**config.mk**
```make
export PLATFORM = asap7
export DESIGN_NAME = spi_read_buffer
export DESIGN_NICKNAME = d
export VERILOG_FILES = /design/src/rtl/spi_read_buffer.sv
export SDC_FILE = /design/constraint.sdc
export NUM_CORES = 1
export LEC_CHECK = 0
export BUFFER_PORTS_ARGS = -buffer_cell BUFx2_ASAP7_75t_R
export CAP_MARGIN = 20
export CORE_MARGIN = 2.5
export CORE_UTILIZATION = 25
export CORNER = TC
export DETAILED_ROUTE_END_ITERATION = 12
export PLACE_DENSITY = 0.51
export SYNTH_ARGS = -nofsm -noshare
export SYNTH_HDL_FRONTEND = slang
export SYNTH_SLANG_ARGS = --single-unit
export TNS_END_PERCENT = 10
```
**constraint.sdc**
```tcl
# times in ps, capacitances in fF
create_clock -name clk -period 806 [get_ports clk]
set_input_delay 201.5 -clock clk [delete_from_list [all_inputs] [get_ports clk]]
set_output_delay 201.5 -clock clk [all_outputs]
set_load 2 [all_outputs]
```
**src/rtl/spi_read_buffer.sv**
```systemverilog
// spi_read_buffer: packet FIFO feeding the SPI file loader.
// Entries are {last, data[31:0]}; the head entry falls through to spi_data.
// After a last-flagged word is accepted, input stays blocked until the loader
// pops that word, so only one file is ever in flight.
// Optional macro SPI_RB_WORD_COUNT_EN enables the popped-word counter on word_cnt.
module spi_read_buffer #(
  parameter  int DEPTH = 16,
  localparam int AW    = $clog2(DEPTH)
) (
  input  logic        clk,
  input  logic        rst,
  input  logic        flush,
  input  logic [31:0] s_tdata,
  input  logic        s_tvalid,
  input  logic        s_tlast,
  output logic        s_tready,
  input  logic        rb_ready,
  output logic [31:0] spi_data,
  output logic        r_valid_o,
  output logic        r_last_o,
  output logic [AW:0] level,
  output logic        underflow,
  output logic [31:0] word_cnt
);

  localparam logic [0:0]    ST_LOAD  = 1'b0;
  localparam logic [0:0]    ST_HOLD  = 1'b1;
  localparam logic [AW:0]   LVL_FULL = (AW+1)'(DEPTH);
  localparam logic [AW:0]   LVL_ONE  = (AW+1)'(1);
  localparam logic [AW-1:0] PTR_ONE  = AW'(1);

  logic [32:0]   mem_q [DEPTH];
  logic [AW-1:0] wr_ptr_q, wr_ptr_d;
  logic [AW-1:0] rd_ptr_q, rd_ptr_d;
  logic [AW:0]   level_q, level_d;
  logic [0:0]    state_q, state_d;
  logic          underflow_q, underflow_d;

  logic [32:0]   head;
  logic          full;
  logic          push;
  logic          pop;

  assign head      = mem_q[rd_ptr_q];
  assign full      = (level_q == LVL_FULL);
  // Gated by rst so the stream side sees "not ready" while reset is held.
  assign s_tready  = ~rst & (state_q == ST_LOAD) & ~full;
  assign r_valid_o = (level_q != '0);
  assign push      = s_tvalid & s_tready;
  // A pop needs a stored word, so a push into an empty FIFO is never popped in the same cycle.
  assign pop       = rb_ready & r_valid_o;

  assign spi_data  = r_valid_o ? head[31:0] : 32'h0;
  assign r_last_o  = r_valid_o & head[32];
  assign level     = level_q;
  assign underflow = underflow_q;

  // Storage write; contents need no reset because the level gates every read.
  always_ff @(posedge clk) begin
    if (push && !flush) begin
      mem_q[wr_ptr_q] <= {s_tlast, s_tdata};
    end
  end

  // Next-state logic for pointers, level, file state and sticky underflow.
  always_comb begin
    wr_ptr_d    = wr_ptr_q;
    rd_ptr_d    = rd_ptr_q;
    level_d     = level_q;
    state_d     = state_q;
    underflow_d = underflow_q;
    if (flush) begin
      wr_ptr_d    = '0;
      rd_ptr_d    = '0;
      level_d     = '0;
      state_d     = ST_LOAD;
      underflow_d = 1'b0;
    end else begin
      if (push) wr_ptr_d = wr_ptr_q + PTR_ONE;
      if (pop)  rd_ptr_d = rd_ptr_q + PTR_ONE;
      if (push && !pop) begin
        level_d = level_q + LVL_ONE;
      end else if (pop && !push) begin
        level_d = level_q - LVL_ONE;
      end
      if (rb_ready && !r_valid_o) underflow_d = 1'b1;
      if (state_q == ST_LOAD) begin
        if (push && s_tlast) state_d = ST_HOLD;
      end else begin
        if (pop && head[32]) state_d = ST_LOAD;
      end
    end
  end

  // Control state registers.
  always_ff @(posedge clk or posedge rst) begin
    if (rst) begin
      wr_ptr_q    <= '0;
      rd_ptr_q    <= '0;
      level_q     <= '0;
      state_q     <= ST_LOAD;
      underflow_q <= 1'b0;
    end else begin
      wr_ptr_q    <= wr_ptr_d;
      rd_ptr_q    <= rd_ptr_d;
      level_q     <= level_d;
      state_q     <= state_d;
      underflow_q <= underflow_d;
    end
  end

`ifdef SPI_RB_WORD_COUNT_EN
  logic [31:0] cnt_q, cnt_d;
  logic        done_q, done_d;

  // Count pops in the current file; after the last word the final count is shown
  // for one cycle, then cleared (or restarted at 1 if another pop follows at once).
  always_comb begin
    cnt_d  = cnt_q;
    done_d = done_q;
    if (flush) begin
      cnt_d  = '0;
      done_d = 1'b0;
    end else if (pop) begin
      cnt_d  = done_q ? 32'd1 : cnt_q + 32'd1;
      done_d = head[32];
    end else if (done_q) begin
      cnt_d  = '0;
      done_d = 1'b0;
    end
  end

  // Counter registers.
  always_ff @(posedge clk or posedge rst) begin
    if (rst) begin
      cnt_q  <= '0;
      done_q <= 1'b0;
    end else begin
      cnt_q  <= cnt_d;
      done_q <= done_d;
    end
  end

  assign word_cnt = cnt_q;
`else
  assign word_cnt = 32'h0;
`endif

endmodule

```
==> results of run 1 <==
critical path, cell delays in order (launching register included):
cell,delay (ps)
DFFASRHQNx1_ASAP7_75t_R,160
BUFx24_ASAP7_75t_R,71
NAND2x1_ASAP7_75t_R,16
OA211x2_ASAP7_75t_R,39
OR3x1_ASAP7_75t_R,29
OA211x2_ASAP7_75t_R,35
OA21x2_ASAP7_75t_R,25
BUFx2_ASAP7_75t_R,23
where the power goes:
part | internal [mW] | switching (mW)
registers | 0.936 | 0.0687
logic | 0.449 | 0.367
clock network | 0.364 | 0.303
total | 1.75 | 0.739
routing by layer:
layer | part of all wire, % | vias up | track usage (%)
M7 | 0 | - | 0
M6 | 0.056 | 0 | 0
M5 | 2.8 | 4 | 1.16
M4 | 5.6 | 130 | 1.21
M3 | 46 | 818 | 10.3
M2 | 46 | 14300 | 13.4
M1 | - | 9697 | -
final timing paths:
check | to | start | depth (start not counted) | slack, ps
min | mem_q[2][3]$_DFFE_PP_ | mem_q[2][3]$_DFFE_PP_ | 1 | 52
max | spi_data[3] | rd_ptr_q[1]$_DFFE_PP0P_ | 7 | 61
max reg2reg | level[3]$_DFFE_PP0P_ | level[2]$_DFFE_PP0P_ | 9 | 307
max in group asynchronous | wr_ptr_q[3]$_DFFE_PP0P_ | rst | 3 | 644
min in group asynchronous | state_q$_DFF_PP0_ | rst | 3 | 135
min reg2reg | mem_q[2][3]$_DFFE_PP_ | mem_q[2][3]$_DFFE_PP_ | 1 | 52
logic make-up (layout without fill, tap and decap cells):
group | after synthesis | in the layout | share of synthesized area [%]
AOI/OAI and AO/OA | 893 | 893 | 24.6
xor gates and xnor gates | 4 | 4 | 0.168
adders and majority gates | 2 | 2 | 0.107
buffers and inverters | 596 | 464 | 9.77
DFF | 543 | 543 | 41.9
other | 2 | 47 | 0.0230
and+or+nand+nor | 1012 | 1012 | 23.4
registers in the layout (all words and copies together), names as in the netlist:
signal	cells
state_q	1
wr_ptr_q	4
level	5
rd_ptr_q	4
mem_q	528
underflow	1
placed cells by master (no fill, tap or decap), types with 4 or more instances in the layout:
| cell type | count |
|---|---|
| INVx2_ASAP7_75t_R | 4 |
| AND3x1_ASAP7_75t_R | 60 |
| BUFx24_ASAP7_75t_R | 4 |
| OAI21x1_ASAP7_75t_R | 91 |
| DFFASRHQNx1_ASAP7_75t_R | 15 |
| AO21x1_ASAP7_75t_R | 199 |
| AND4x1_ASAP7_75t_R | 8 |
| DFFHQNx1_ASAP7_75t_R | 528 |
| TIELOx1_ASAP7_75t_R | 32 |
| AOI21x1_ASAP7_75t_R | 4 |
| TIEHIx1_ASAP7_75t_R | 15 |
| OA211x2_ASAP7_75t_R | 256 |
| OR3x1_ASAP7_75t_R | 114 |
| BUFx6f_ASAP7_75t_R | 24 |
| BUFx2_ASAP7_75t_R | 82 |
| BUFx4f_ASAP7_75t_R | 4 |
| NAND2x1_ASAP7_75t_R | 624 |
| AND2x2_ASAP7_75t_R | 70 |
| BUFx8_ASAP7_75t_R | 5 |
| OR4x1_ASAP7_75t_R | 11 |
| INVx1_ASAP7_75t_R | 273 |
| BUFx10_ASAP7_75t_R | 9 |
| OA21x2_ASAP7_75t_R | 336 |
| BUFx3_ASAP7_75t_R | 19 |
| BUFx16f_ASAP7_75t_R | 32 |
| NOR2x1_ASAP7_75t_R | 115 |
| XNOR2x2_ASAP7_75t_R | 4 |
final cells by class:
cell class	instances	area, sq um
Fill cell	6648	1110
Clock inverter	6	1.55
Sequential cell	543	160
Clock buffer	52	13.8
Multi-Input combinational cell	1911	184
Timing Repair Buffer	127	12.5
Tie cell	47	2.06
Inverter	279	12.3
Tap cell	358	10.4
stage by stage:
stage,util (%),std cells
2_1_floorplan,-,3097
3_5_place_dp,25.3,3265
4_1_cts,26.3,3323
5_1_grt,26.3,3323
3_3_place_gp,25.3,3264
6_report,26.3,3323
==> impl_metrics.py, run 1 <==
metrics = {
    "die": {
        "design.portCount": 111,
        "core_sq_um": 1510,
        "placementRows": 143,
        "start_util_pct": 25.3,
        "die_w_um": 44.0,
        "die-area_sq_um": 1940,
        "floorplan.die.height_um": 44.0,
    },
    "place": {
        "dp_hpwl_um": 4990,
        "port_buffers": 78,
        "placed_instance_area_sq_um": 381,
        "place_ws_ps": 182,
        "gp_congestion": 0.521,
    },
    "routing": {
        "routed-wl-m3_um": 4100,
        "m4_wirelength_um": 504,
        "avgViaCountPerCell": 7.50,
        "wl_per_cell_um": 2.69,
        "route.detailed.drc": 0,
        "route.vias.total": 24900,
        "drt_iter0_markers": 450,
        "drt_pass_1_iters": 4,
        "postRouteWirelength_um": 8950,
        "m2_routed_length_um": 4090,
        "ant_nets": 0,
    },
    "synthesis": {
        "synth_async_sr_flop_share_pct": 2.76,
        "netlist_area_sq_um": 381,
        "syn-mean-instance-area_sq_um": 0.125,
        "synth_most_common_cell": "NAND2x1_ASAP7_75t_R",
        "synth.cells.most_frequent": "NAND2x1_ASAP7_75t_R (624), DFFHQNx1_ASAP7_75t_R (528), OA21x2_ASAP7_75t_R (336)",
        "post-synth-top-area-fraction_pct": 40.4,
        "synth.ff_latch_count": 543,
        "proportion_of_synthesized_chip_area_in_sequential_cells_pct": 41.9,
        "dominantRegCellSynth": "DFFHQNx1_ASAP7_75t_R",
        "yosysWarnings": 1,
        "netlist_instances": 3052,
        "yosysUniqueCellTypes": 36,
        "netlist_top_cells_area": "DFFHQNx1_ASAP7_75t_R (40%), NAND2x1_ASAP7_75t_R (14%), OA21x2_ASAP7_75t_R (9.0%)",
        "synth.largest_area_cell": "DFFHQNx1_ASAP7_75t_R",
    },
    "timing": {
        "setup_violating_endpoint_count_in_the_final_report": 0,
        "post-route-period-util_pct": 92.4,
        "time_the_worst_path_needs_with_i_o_delays_and_setup_ps": 745,
        "worst_clock_skew_ps": 10.3,
        "final-max-slew-violation-count": 0,
        "finalHoldViolCount": 0,
        "rsz0062_at_grt": "false",
        "setup_ws_ps": 61.3,
        "fmax_mhz": 1340,
        "worst_slew_margin_relative_to_its_limit_pct": 20.1,
        "timing_worst_slew_pin_value_ps": 256,
        "hold-worst-slack_ps": 51.8,
        "setup_tns_final_ps": 0,
    },
    "grt": {
        "vias_in_the_first_global_route": 21500,
        "grt_overflow": 0,
        "groute.usage.overall_pct": 5.37,
        "grt_max_degree": 138,
        "first_pass_grt_wire_length_um": 13000,
    },
    "worst_setup_path": {
        "maximum_fanout_encountered_on_the_critical_timing_path": 77,
        "worst-endpoint-required_ps": 605,
        "start_kind": "flop",
        "critical_path_class": "reg -> out",
        "setup.worst_path.end_class": "output pin",
        "worst_ep_arrival_time_ps": 543,
    },
    "clocking": {
        "insertion_delay_ps": 99,
        "clockBufferDepth": 3,
        "clk_pin_slew_worst_paths_ps": 18,
        "cts_repair_resize_count": 0,
        "post_cts.repair.setup_buffers": 0,
        "post_cts_hold_buffer_count": 0,
        "root_buffer": "BUFx8_ASAP7_75t_R",
        "cts_max_level": 2,
        "numCtsBuffers": 34,
        "clock_sink_count": 543,
        "clock_tree_from_tritoncts": "built",
    },
    "power": {
        "total_power_consumption_of_the_routed_design_mw": 2.49,
        "cellLeakagePower_nw": 388,
        "ir_worst_vdd_mv": 2.09,
        "pwr_density_cell_nw_per_um2": 6280,
    },
    "job": {
        "timing.max_cap.violations": 0,
    },
    "layout": {
        "design_area_sq_um": 396,
        "antenna_cells": 0,
        "final_net_count": 2983,
        "layout-drive-gt1-share_pct": 29.0,
        "area.growth.synth_to_final_pct": 4.04,
    },
    "hold_path": {
        "timing.hold.worst.class": "reg -> reg",
    },
    "run_status": {
        "outcome": "complete, no violations",
    },
}
(Power assumes the default switching activity.)
==> inputs of run 2 (changes only) <==
--- a/config.mk
+++ b/config.mk
@@ -10,8 +10,9 @@
 export CORE_MARGIN = 2.5
 export CORE_UTILIZATION = 25
 export CORNER = TC
+export CTS_CLUSTER_SIZE = 14
 export DETAILED_ROUTE_END_ITERATION = 12
-export PLACE_DENSITY = 0.51
+export PLACE_DENSITY = 0.53
 export SYNTH_ARGS = -nofsm -noshare
 export SYNTH_HDL_FRONTEND = slang
 export SYNTH_SLANG_ARGS = --single-unit
==> constraint.sdc (replaced) <==
# times in ps, capacitances in fF
create_clock -name clk -period 640 [get_ports clk]
set_input_delay 160 -clock clk [delete_from_list [all_inputs] [get_ports clk]]
set_output_delay 160 -clock clk [all_outputs]
set_load 2 [all_outputs]
==> run 2 against run 1 <==
Effect of this change:
- total power increased by 26%
- die area is the same
- combinational power up 25%
- worst hold slack hardly changed
- utilization down 0.093 points
- critical path depth decreased by 1
- clock power is 27% higher
- flip-flop and latch count stayed put
==> impl_metrics.py, run 2 (synthesized netlist as in run 1, its figures left out) <==
metrics = {
    "run_status": {
        "outcome": "complete, no violations",
    },
    "timing": {
        "worst_clock_skew_ps": 12.5,
        "setup_ws_ps": 8.18,
        "timing_worst_slew_pin_value_ps": 221,
        "setup_tns_final_ps": 0,
        "rsz0062_at_grt": "false",
        "time_the_worst_path_needs_with_i_o_delays_and_setup_ps": 632,
        "final-max-slew-violation-count": 0,
        "finalHoldViolCount": 0,
        "fmax_mhz": 1580,
        "worst_slew_margin_relative_to_its_limit_pct": 31.0,
        "post-route-period-util_pct": 98.7,
        "setup_violating_endpoint_count_in_the_final_report": 0,
    },
    "power": {
        "internal_dissipation_mw": 2.22,
        "sw_frac_of_total_pct": 29.3,
        "cellLeakagePower_nw": 385,
        "ir_worst_vdd_mv": 2.37,
        "pwr-share-clk_pct": 27.0,
        "share_seq_of_total_power_pct": 40.4,
        "switching_power_mw": 0.920,
        "power_frac_comb_pct": 32.6,
        "pwr_density_cell_nw_per_um2": 7960,
    },
    "routing": {
        "wl_per_cell_um": 2.69,
        "drt_pass_1_iters": 4,
        "route.detailed.drc": 0,
        "ant_nets": 0,
        "drt_iter0_markers": 472,
        "m2_routed_length_um": 3870,
        "avgViaCountPerCell": 7.50,
        "routed-wl-m3_um": 4210,
        "m4_wirelength_um": 586,
        "postRouteWirelength_um": 8920,
        "route.vias.total": 24900,
    },
    "job": {
        "timing.max_cap.violations": 0,
    },
    "layout": {
        "final_net_count": 2991,
        "antenna_cells": 0,
        "layout-drive-gt1-share_pct": 28.8,
        "top_register": "mem_q",
        "largest_reg_flops": 528,
        "layout.cells.most_common": "NAND2x1_ASAP7_75t_R",
        "final-instance-count-excl-fill": 3315,
        "area.growth.synth_to_final_pct": 3.67,
        "most-common-layout-cells": "NAND2x1_ASAP7_75t_R (624), DFFHQNx1_ASAP7_75t_R (528), OA21x2_ASAP7_75t_R (336)",
    },
    "worst_setup_path": {
        "critical_path_class": "reg -> out",
        "maximum_fanout_encountered_on_the_critical_timing_path": 137,
        "timing.critical_path.slowest_stage_cell": "OA211x2_ASAP7_75t_R",
        "worst-endpoint-required_ps": 480,
        "worst_ep_arrival_time_ps": 472,
        "crit_path_cell_trace": "BUFx8 > OA211x2 > OR3x1 > OA211x2 > OA21x2 > BUFx2",
        "timing.critical_path.mode_cell": "OA211x2_ASAP7_75t_R",
        "slowest_stage_delay_on_critical_path_ps": 84,
        "start_kind": "flop",
        "setup.worst_path.end_class": "output pin",
    },
    "die": {
        "die_w_um": 44.0,
        "core_sq_um": 1510,
        "placementRows": 143,
        "design.portCount": 111,
        "die-area_sq_um": 1940,
        "start_util_pct": 25.3,
        "floorplan.die.height_um": 44.0,
    },
    "place": {
        "dp_hpwl_um": 4710,
        "place_ws_ps": 117,
        "port_buffers": 78,
        "placedCellCount": 3263,
        "gp_congestion": 0.517,
    },
    "clocking": {
        "root_buffer": "BUFx8_ASAP7_75t_R",
        "clock_tree_from_tritoncts": "built",
        "cts_max_level": 2,
        "clock_sink_count": 543,
        "clk_pin_slew_worst_paths_ps": 13,
        "numCtsBuffers": 44,
        "post_cts.repair.setup_buffers": 0,
        "clockBufferDepth": 3,
        "insertion_delay_ps": 102,
    },
    "grt": {
        "grt_max_degree": 139,
        "vias_in_the_first_global_route": 21200,
        "first_pass_grt_wire_length_um": 12900,
        "grt_overflow": 0,
        "groute.usage.overall_pct": 5.33,
    },
    "hold_path": {
        "timing.hold.worst.class": "reg -> reg",
    },
}
## run 2: changes by cell type in the layout (fill, tap and decap cells not counted), sizes merged
cell	change
BUF	-3
CKINVDC	-3
INV	-2
## run 2: power by group through the flow
stage          Sequential, mW  Combinational, mW  Clock, mW
3_5_place_dp             1.30               1.04          0
2_1_floorplan            1.29              0.864          0
6_report                 1.27               1.02      0.850
4_1_cts                  1.27               1.04      0.864
5_1_grt                  1.27               1.09      0.896
3_3_place_gp             1.30               1.04          0
## run 2: what timing repair did
| item | 4_1_cts | 5_1_grt |
|---|---|---|
| endpoints found under the setup margin | 0 | 11 |
| hold buffers | 0 | 0 |
| gates resized for setup | 0 | 1 |
## run 2: metrics by stage
step / utilization, % / instance area, sq um / power, mW / hold slack, ps
4_1_cts: 26.2 / 395 / 3.18 / 52.2
3_5_place_dp: 25.2 / 380 / 2.34 / 52.1
2_1_floorplan: - / 383 / 2.15 / 49.7
3_3_place_gp: 25.2 / 380 / 2.34 / 51.2
6_report: 26.2 / 395 / 3.14 / 51.8
5_1_grt: 26.2 / 395 / 3.26 / 52.8
## run 2: path summary, 6_finish.rpt
check	from	end	slack, ps	cells past startpoint
min	mem_q[9][32]$_DFFE_PP_	mem_q[9][32]$_DFFE_PP_	52	1
max in group asynchronous	rst	rd_ptr_q[0]$_DFFE_PP0P_	515	3
min reg2reg	mem_q[9][32]$_DFFE_PP_	mem_q[9][32]$_DFFE_PP_	52	1
max	rd_ptr_q[0]$_DFFE_PP0P_	spi_data[14]	8	6
max reg2reg	level[2]$_DFFE_PP0P_	level[3]$_DFFE_PP0P_	168	9
min in group asynchronous	rst	level[0]$_DFFE_PP0P_	92	3
## run 2: metal layers
metal | vias up | GRT usage (%)
M1 | 9697 | -
M2 | 14100 | 12.7
M3 | 920 | 10.7
M4 | 140 | 1.34
M5 | 2 | 1.12
M6 | 0 | 0
M7 | - | 0
## run 2: worst max-delay path, delay by kind of cell, from the launching register on
kind	cells	cell delay (ps)
compound gates	3	148
buf+inv	2	87
flops	1	69
simple gates	1	30
## run 2: layout make-up
class	instances	area, sq um
Clock buffer	51	14.5
Tie cell	47	2.06
Timing Repair Buffer	125	11.6
Clock inverter	1	0.379
Multi-Input combinational cell	1911	184
Inverter	279	12.3
Tap cell	358	10.4
Sequential cell	543	160
Fill cell	6553	1110
==> inputs of run 3 (changes only) <==
--- a/config.mk
+++ b/config.mk
@@ -8,11 +8,10 @@
 export BUFFER_PORTS_ARGS = -buffer_cell BUFx2_ASAP7_75t_R
 export CAP_MARGIN = 20
 export CORE_MARGIN = 2.5
-export CORE_UTILIZATION = 25
+export CORE_UTILIZATION = 31
 export CORNER = TC
 export CTS_CLUSTER_SIZE = 14
 export DETAILED_ROUTE_END_ITERATION = 12
-export PLACE_DENSITY = 0.53
 export SYNTH_ARGS = -nofsm -noshare
 export SYNTH_HDL_FRONTEND = slang
 export SYNTH_SLANG_ARGS = --single-unit
==> run 3 against run 2 <==
Effect of this change:
- the flow now finishes with violations (negative setup slack)
- design area is 0.47% lower
- die area decreased by 17%
- setup slack got worse by 27 ps
- sequential power hardly changed
- clock skew fell by 1.8 ps
- via count is 0.55% lower
- sequential share of layout area is 0.19 points higher
- clock power fell by 2.7%
- register-to-register slack gained 8 ps
- total power down 0.45%
- critical endpoint is now spi_data[20]
==> impl_metrics.py, run 3 (synthesized netlist as in run 1, its figures left out) <==
metrics = {
    "run_status": {
        "outcome": "finished, violations left",
        "failed_checks": "negative setup slack",
    },
    "timing": {
        "timing_worst_slew_pin_value_ps": 247,
        "fmax_mhz": 1520,
        "setup_violating_endpoint_count_in_the_final_report": 4,
        "finalHoldViolCount": 0,
        "rsz0062_at_grt": "false",
        "time_the_worst_path_needs_with_i_o_delays_and_setup_ps": 659,
        "worst_slew_margin_relative_to_its_limit_pct": 22.9,
        "setup_ws_ps": -19.1,
        "final-max-slew-violation-count": 0,
        "post-route-period-util_pct": 103,
        "worst_clock_skew_ps": 10.7,
        "setup_tns_final_ps": -53.3,
    },
    "grt": {
        "groute.usage.overall_pct": 6.08,
        "grt_max_degree": 188,
        "vias_in_the_first_global_route": 21400,
        "grt_overflow": 0,
        "first_pass_grt_wire_length_um": 12400,
    },
    "worst_setup_path": {
        "rrSetupSlack_ps": 175,
        "worst_r2r_end": "level[3]$_DFFE_PP0P_",
        "start_kind": "flop",
        "worstReg2RegStart": "level[2]$_DFFE_PP0P_",
        "setup.worst_path.end_class": "output pin",
        "maximum_fanout_encountered_on_the_critical_timing_path": 84,
        "worst_ep_arrival_time_ps": 499,
        "worst-endpoint-required_ps": 480,
        "critical_path_class": "reg -> out",
        "timing.reg2reg.worst_path_depth": 9,
    },
    "clocking": {
        "cts_max_level": 2,
        "insertion_delay_ps": 98,
        "root_buffer": "BUFx8_ASAP7_75t_R",
        "clock_sink_count": 543,
        "numCtsBuffers": 44,
        "clk_pin_slew_worst_paths_ps": 13,
        "clock_tree_from_tritoncts": "built",
        "clockBufferDepth": 3,
    },
    "routing": {
        "avgViaCountPerCell": 7.55,
        "ant_nets": 0,
        "route.detailed.drc": 0,
        "wl_per_cell_um": 2.55,
        "drt_pass_1_iters": 4,
        "route.vias.total": 24700,
        "postRouteWirelength_um": 8360,
        "drt_iter0_markers": 445,
    },
    "power": {
        "power_frac_comb_pct": 33.0,
        "share_seq_of_total_power_pct": 40.6,
        "cellLeakagePower_nw": 384,
        "switching_power_mw": 0.906,
        "pwr-share-clk_pct": 26.4,
        "ir_worst_vdd_mv": 2.66,
        "sw_frac_of_total_pct": 29.0,
        "pwr_density_cell_nw_per_um2": 7960,
        "internal_dissipation_mw": 2.22,
        "total_power_consumption_of_the_routed_design_mw": 3.13,
    },
    "hold_path": {
        "timing.hold.worst.class": "reg -> reg",
        "worstHoldPathCells": 1,
        "hold_path.startpoint": "mem_q[2][1]$_DFFE_PP_",
        "holdPathEnd": "mem_q[2][1]$_DFFE_PP_",
    },
    "place": {
        "port_buffers": 78,
        "gp_congestion": 0.531,
        "placedCellCount": 3225,
        "dp_hpwl_um": 4590,
        "place_ws_ps": 122,
        "placed_instance_area_sq_um": 378,
    },
    "layout": {
        "area.growth.synth_to_final_pct": 3.19,
        "top_register": "mem_q",
        "fillCellCount": 5556,
        "area_of_the_multi_input_gates_sq_um": 184,
        "layout-drive-gt1-share_pct": 28.8,
        "largest_reg_flops": 528,
        "final-instance-count-excl-fill": 3276,
        "most-common-layout-cells": "NAND2x1_ASAP7_75t_R (623), DFFHQNx1_ASAP7_75t_R (528), OA21x2_ASAP7_75t_R (336)",
        "design_area_sq_um": 393,
        "sequential_cell_area_sq_um": 160,
        "antenna_cells": 0,
        "final_net_count": 2989,
        "layout.cells.most_common": "NAND2x1_ASAP7_75t_R",
    },
    "die": {
        "placementRows": 129,
        "die-area_sq_um": 1600,
        "core_sq_um": 1220,
        "die_w_um": 40.1,
        "start_util_pct": 31.3,
        "floorplan.die.height_um": 40.1,
        "design.portCount": 111,
    },
    "job": {
        "timing.max_cap.violations": 0,
    },
}
run 3: cell types whose count changed in the layout (fill, tap and decap cells not counted), sizes merged:
cell / before / now
BUF: 176 / 173
CKINVDC: 1 / 0
run 3: worst max-delay path: stages, from the launching register on:
cell	delay (ps)
DFFASRHQNx1_ASAP7_75t_R	71
BUFx3_ASAP7_75t_R	28
BUFx6f_ASAP7_75t_R	23
BUFx10_ASAP7_75t_R	34
OA211x2_ASAP7_75t_R	70
OR3x1_ASAP7_75t_R	29
OA211x2_ASAP7_75t_R	35
OA21x2_ASAP7_75t_R	26
BUFx2_ASAP7_75t_R	23
run 3: per-layer routing:
metal | GRT usage (%) | part of all wire, % | vias to the layer above | routed length [um]
M7 | 0 | 0 | - | 0
M6 | 0 | 0 | 0 | 0
M5 | 1.07 | 2.4 | 0 | 199
M4 | 1.26 | 6.6 | 146 | 552
M3 | 12.3 | 48 | 926 | 3990
M2 | 14.8 | 43 | 14000 | 3610
M1 | - | - | 9692 | -
run 3: metrics by stage:
step / util (%) / hold WS [ps]
floorplan: - / 49.7
finish: 32.3 / 51.7
global route: 32.3 / 52.7
CTS: 32.2 / 52.2
detailed placement: 31.1 / 52.1
global placement: 31.1 / 51.8
run 3: worst max path at each step:
stage / start / endpoint / cells past startpoint
after CTS: rd_ptr_q[0]$_DFFE_PP0P_ / spi_data[23] / 6
after floorplan: s_tvalid / level[3]$_DFFE_PP0P_ / 9
final: rd_ptr_q[1]$_DFFE_PP0P_ / spi_data[20] / 8
after global placement: rd_ptr_q[0]$_DFFE_PP0P_ / spi_data[23] / 6
after global routing: rd_ptr_q[1]$_DFFE_PP0P_ / spi_data[14] / 9
after detailed placement: rd_ptr_q[0]$_DFFE_PP0P_ / spi_data[23] / 6
run 3: repair_timing:
action / CTS / global route
hold buffers: 0 / 0
setup buffers: 0 / 1
setup endpoints to repair: 0 / 13
gates resized for setup: 0 / 10
hold endpoints to repair: 0 / 0
run 3: power by group through the flow:
| stage | clock [mW] | combinational [mW] | sequential (mW) |
|---|---|---|---|
| 2_1_floorplan | 0 | 0.864 | 1.29 |
| 3_3_place_gp | 0 | 1.03 | 1.30 |
| 3_5_place_dp | 0 | 1.04 | 1.30 |
| 4_1_cts | 0.837 | 1.04 | 1.27 |
| 5_1_grt | 0.868 | 1.09 | 1.27 |
| 6_report | 0.827 | 1.03 | 1.27 |
run 3: final cells by class:
type / instances / share of cell area (%)
well taps: 323 / 2.40
multi-input cells: 1911 / 46.8
clock buffers: 50 / 3.61
tie cells: 47 / 0.523
inverters: 279 / 3.13
flip-flops and latches: 543 / 40.6
repair buffers: 123 / 2.90
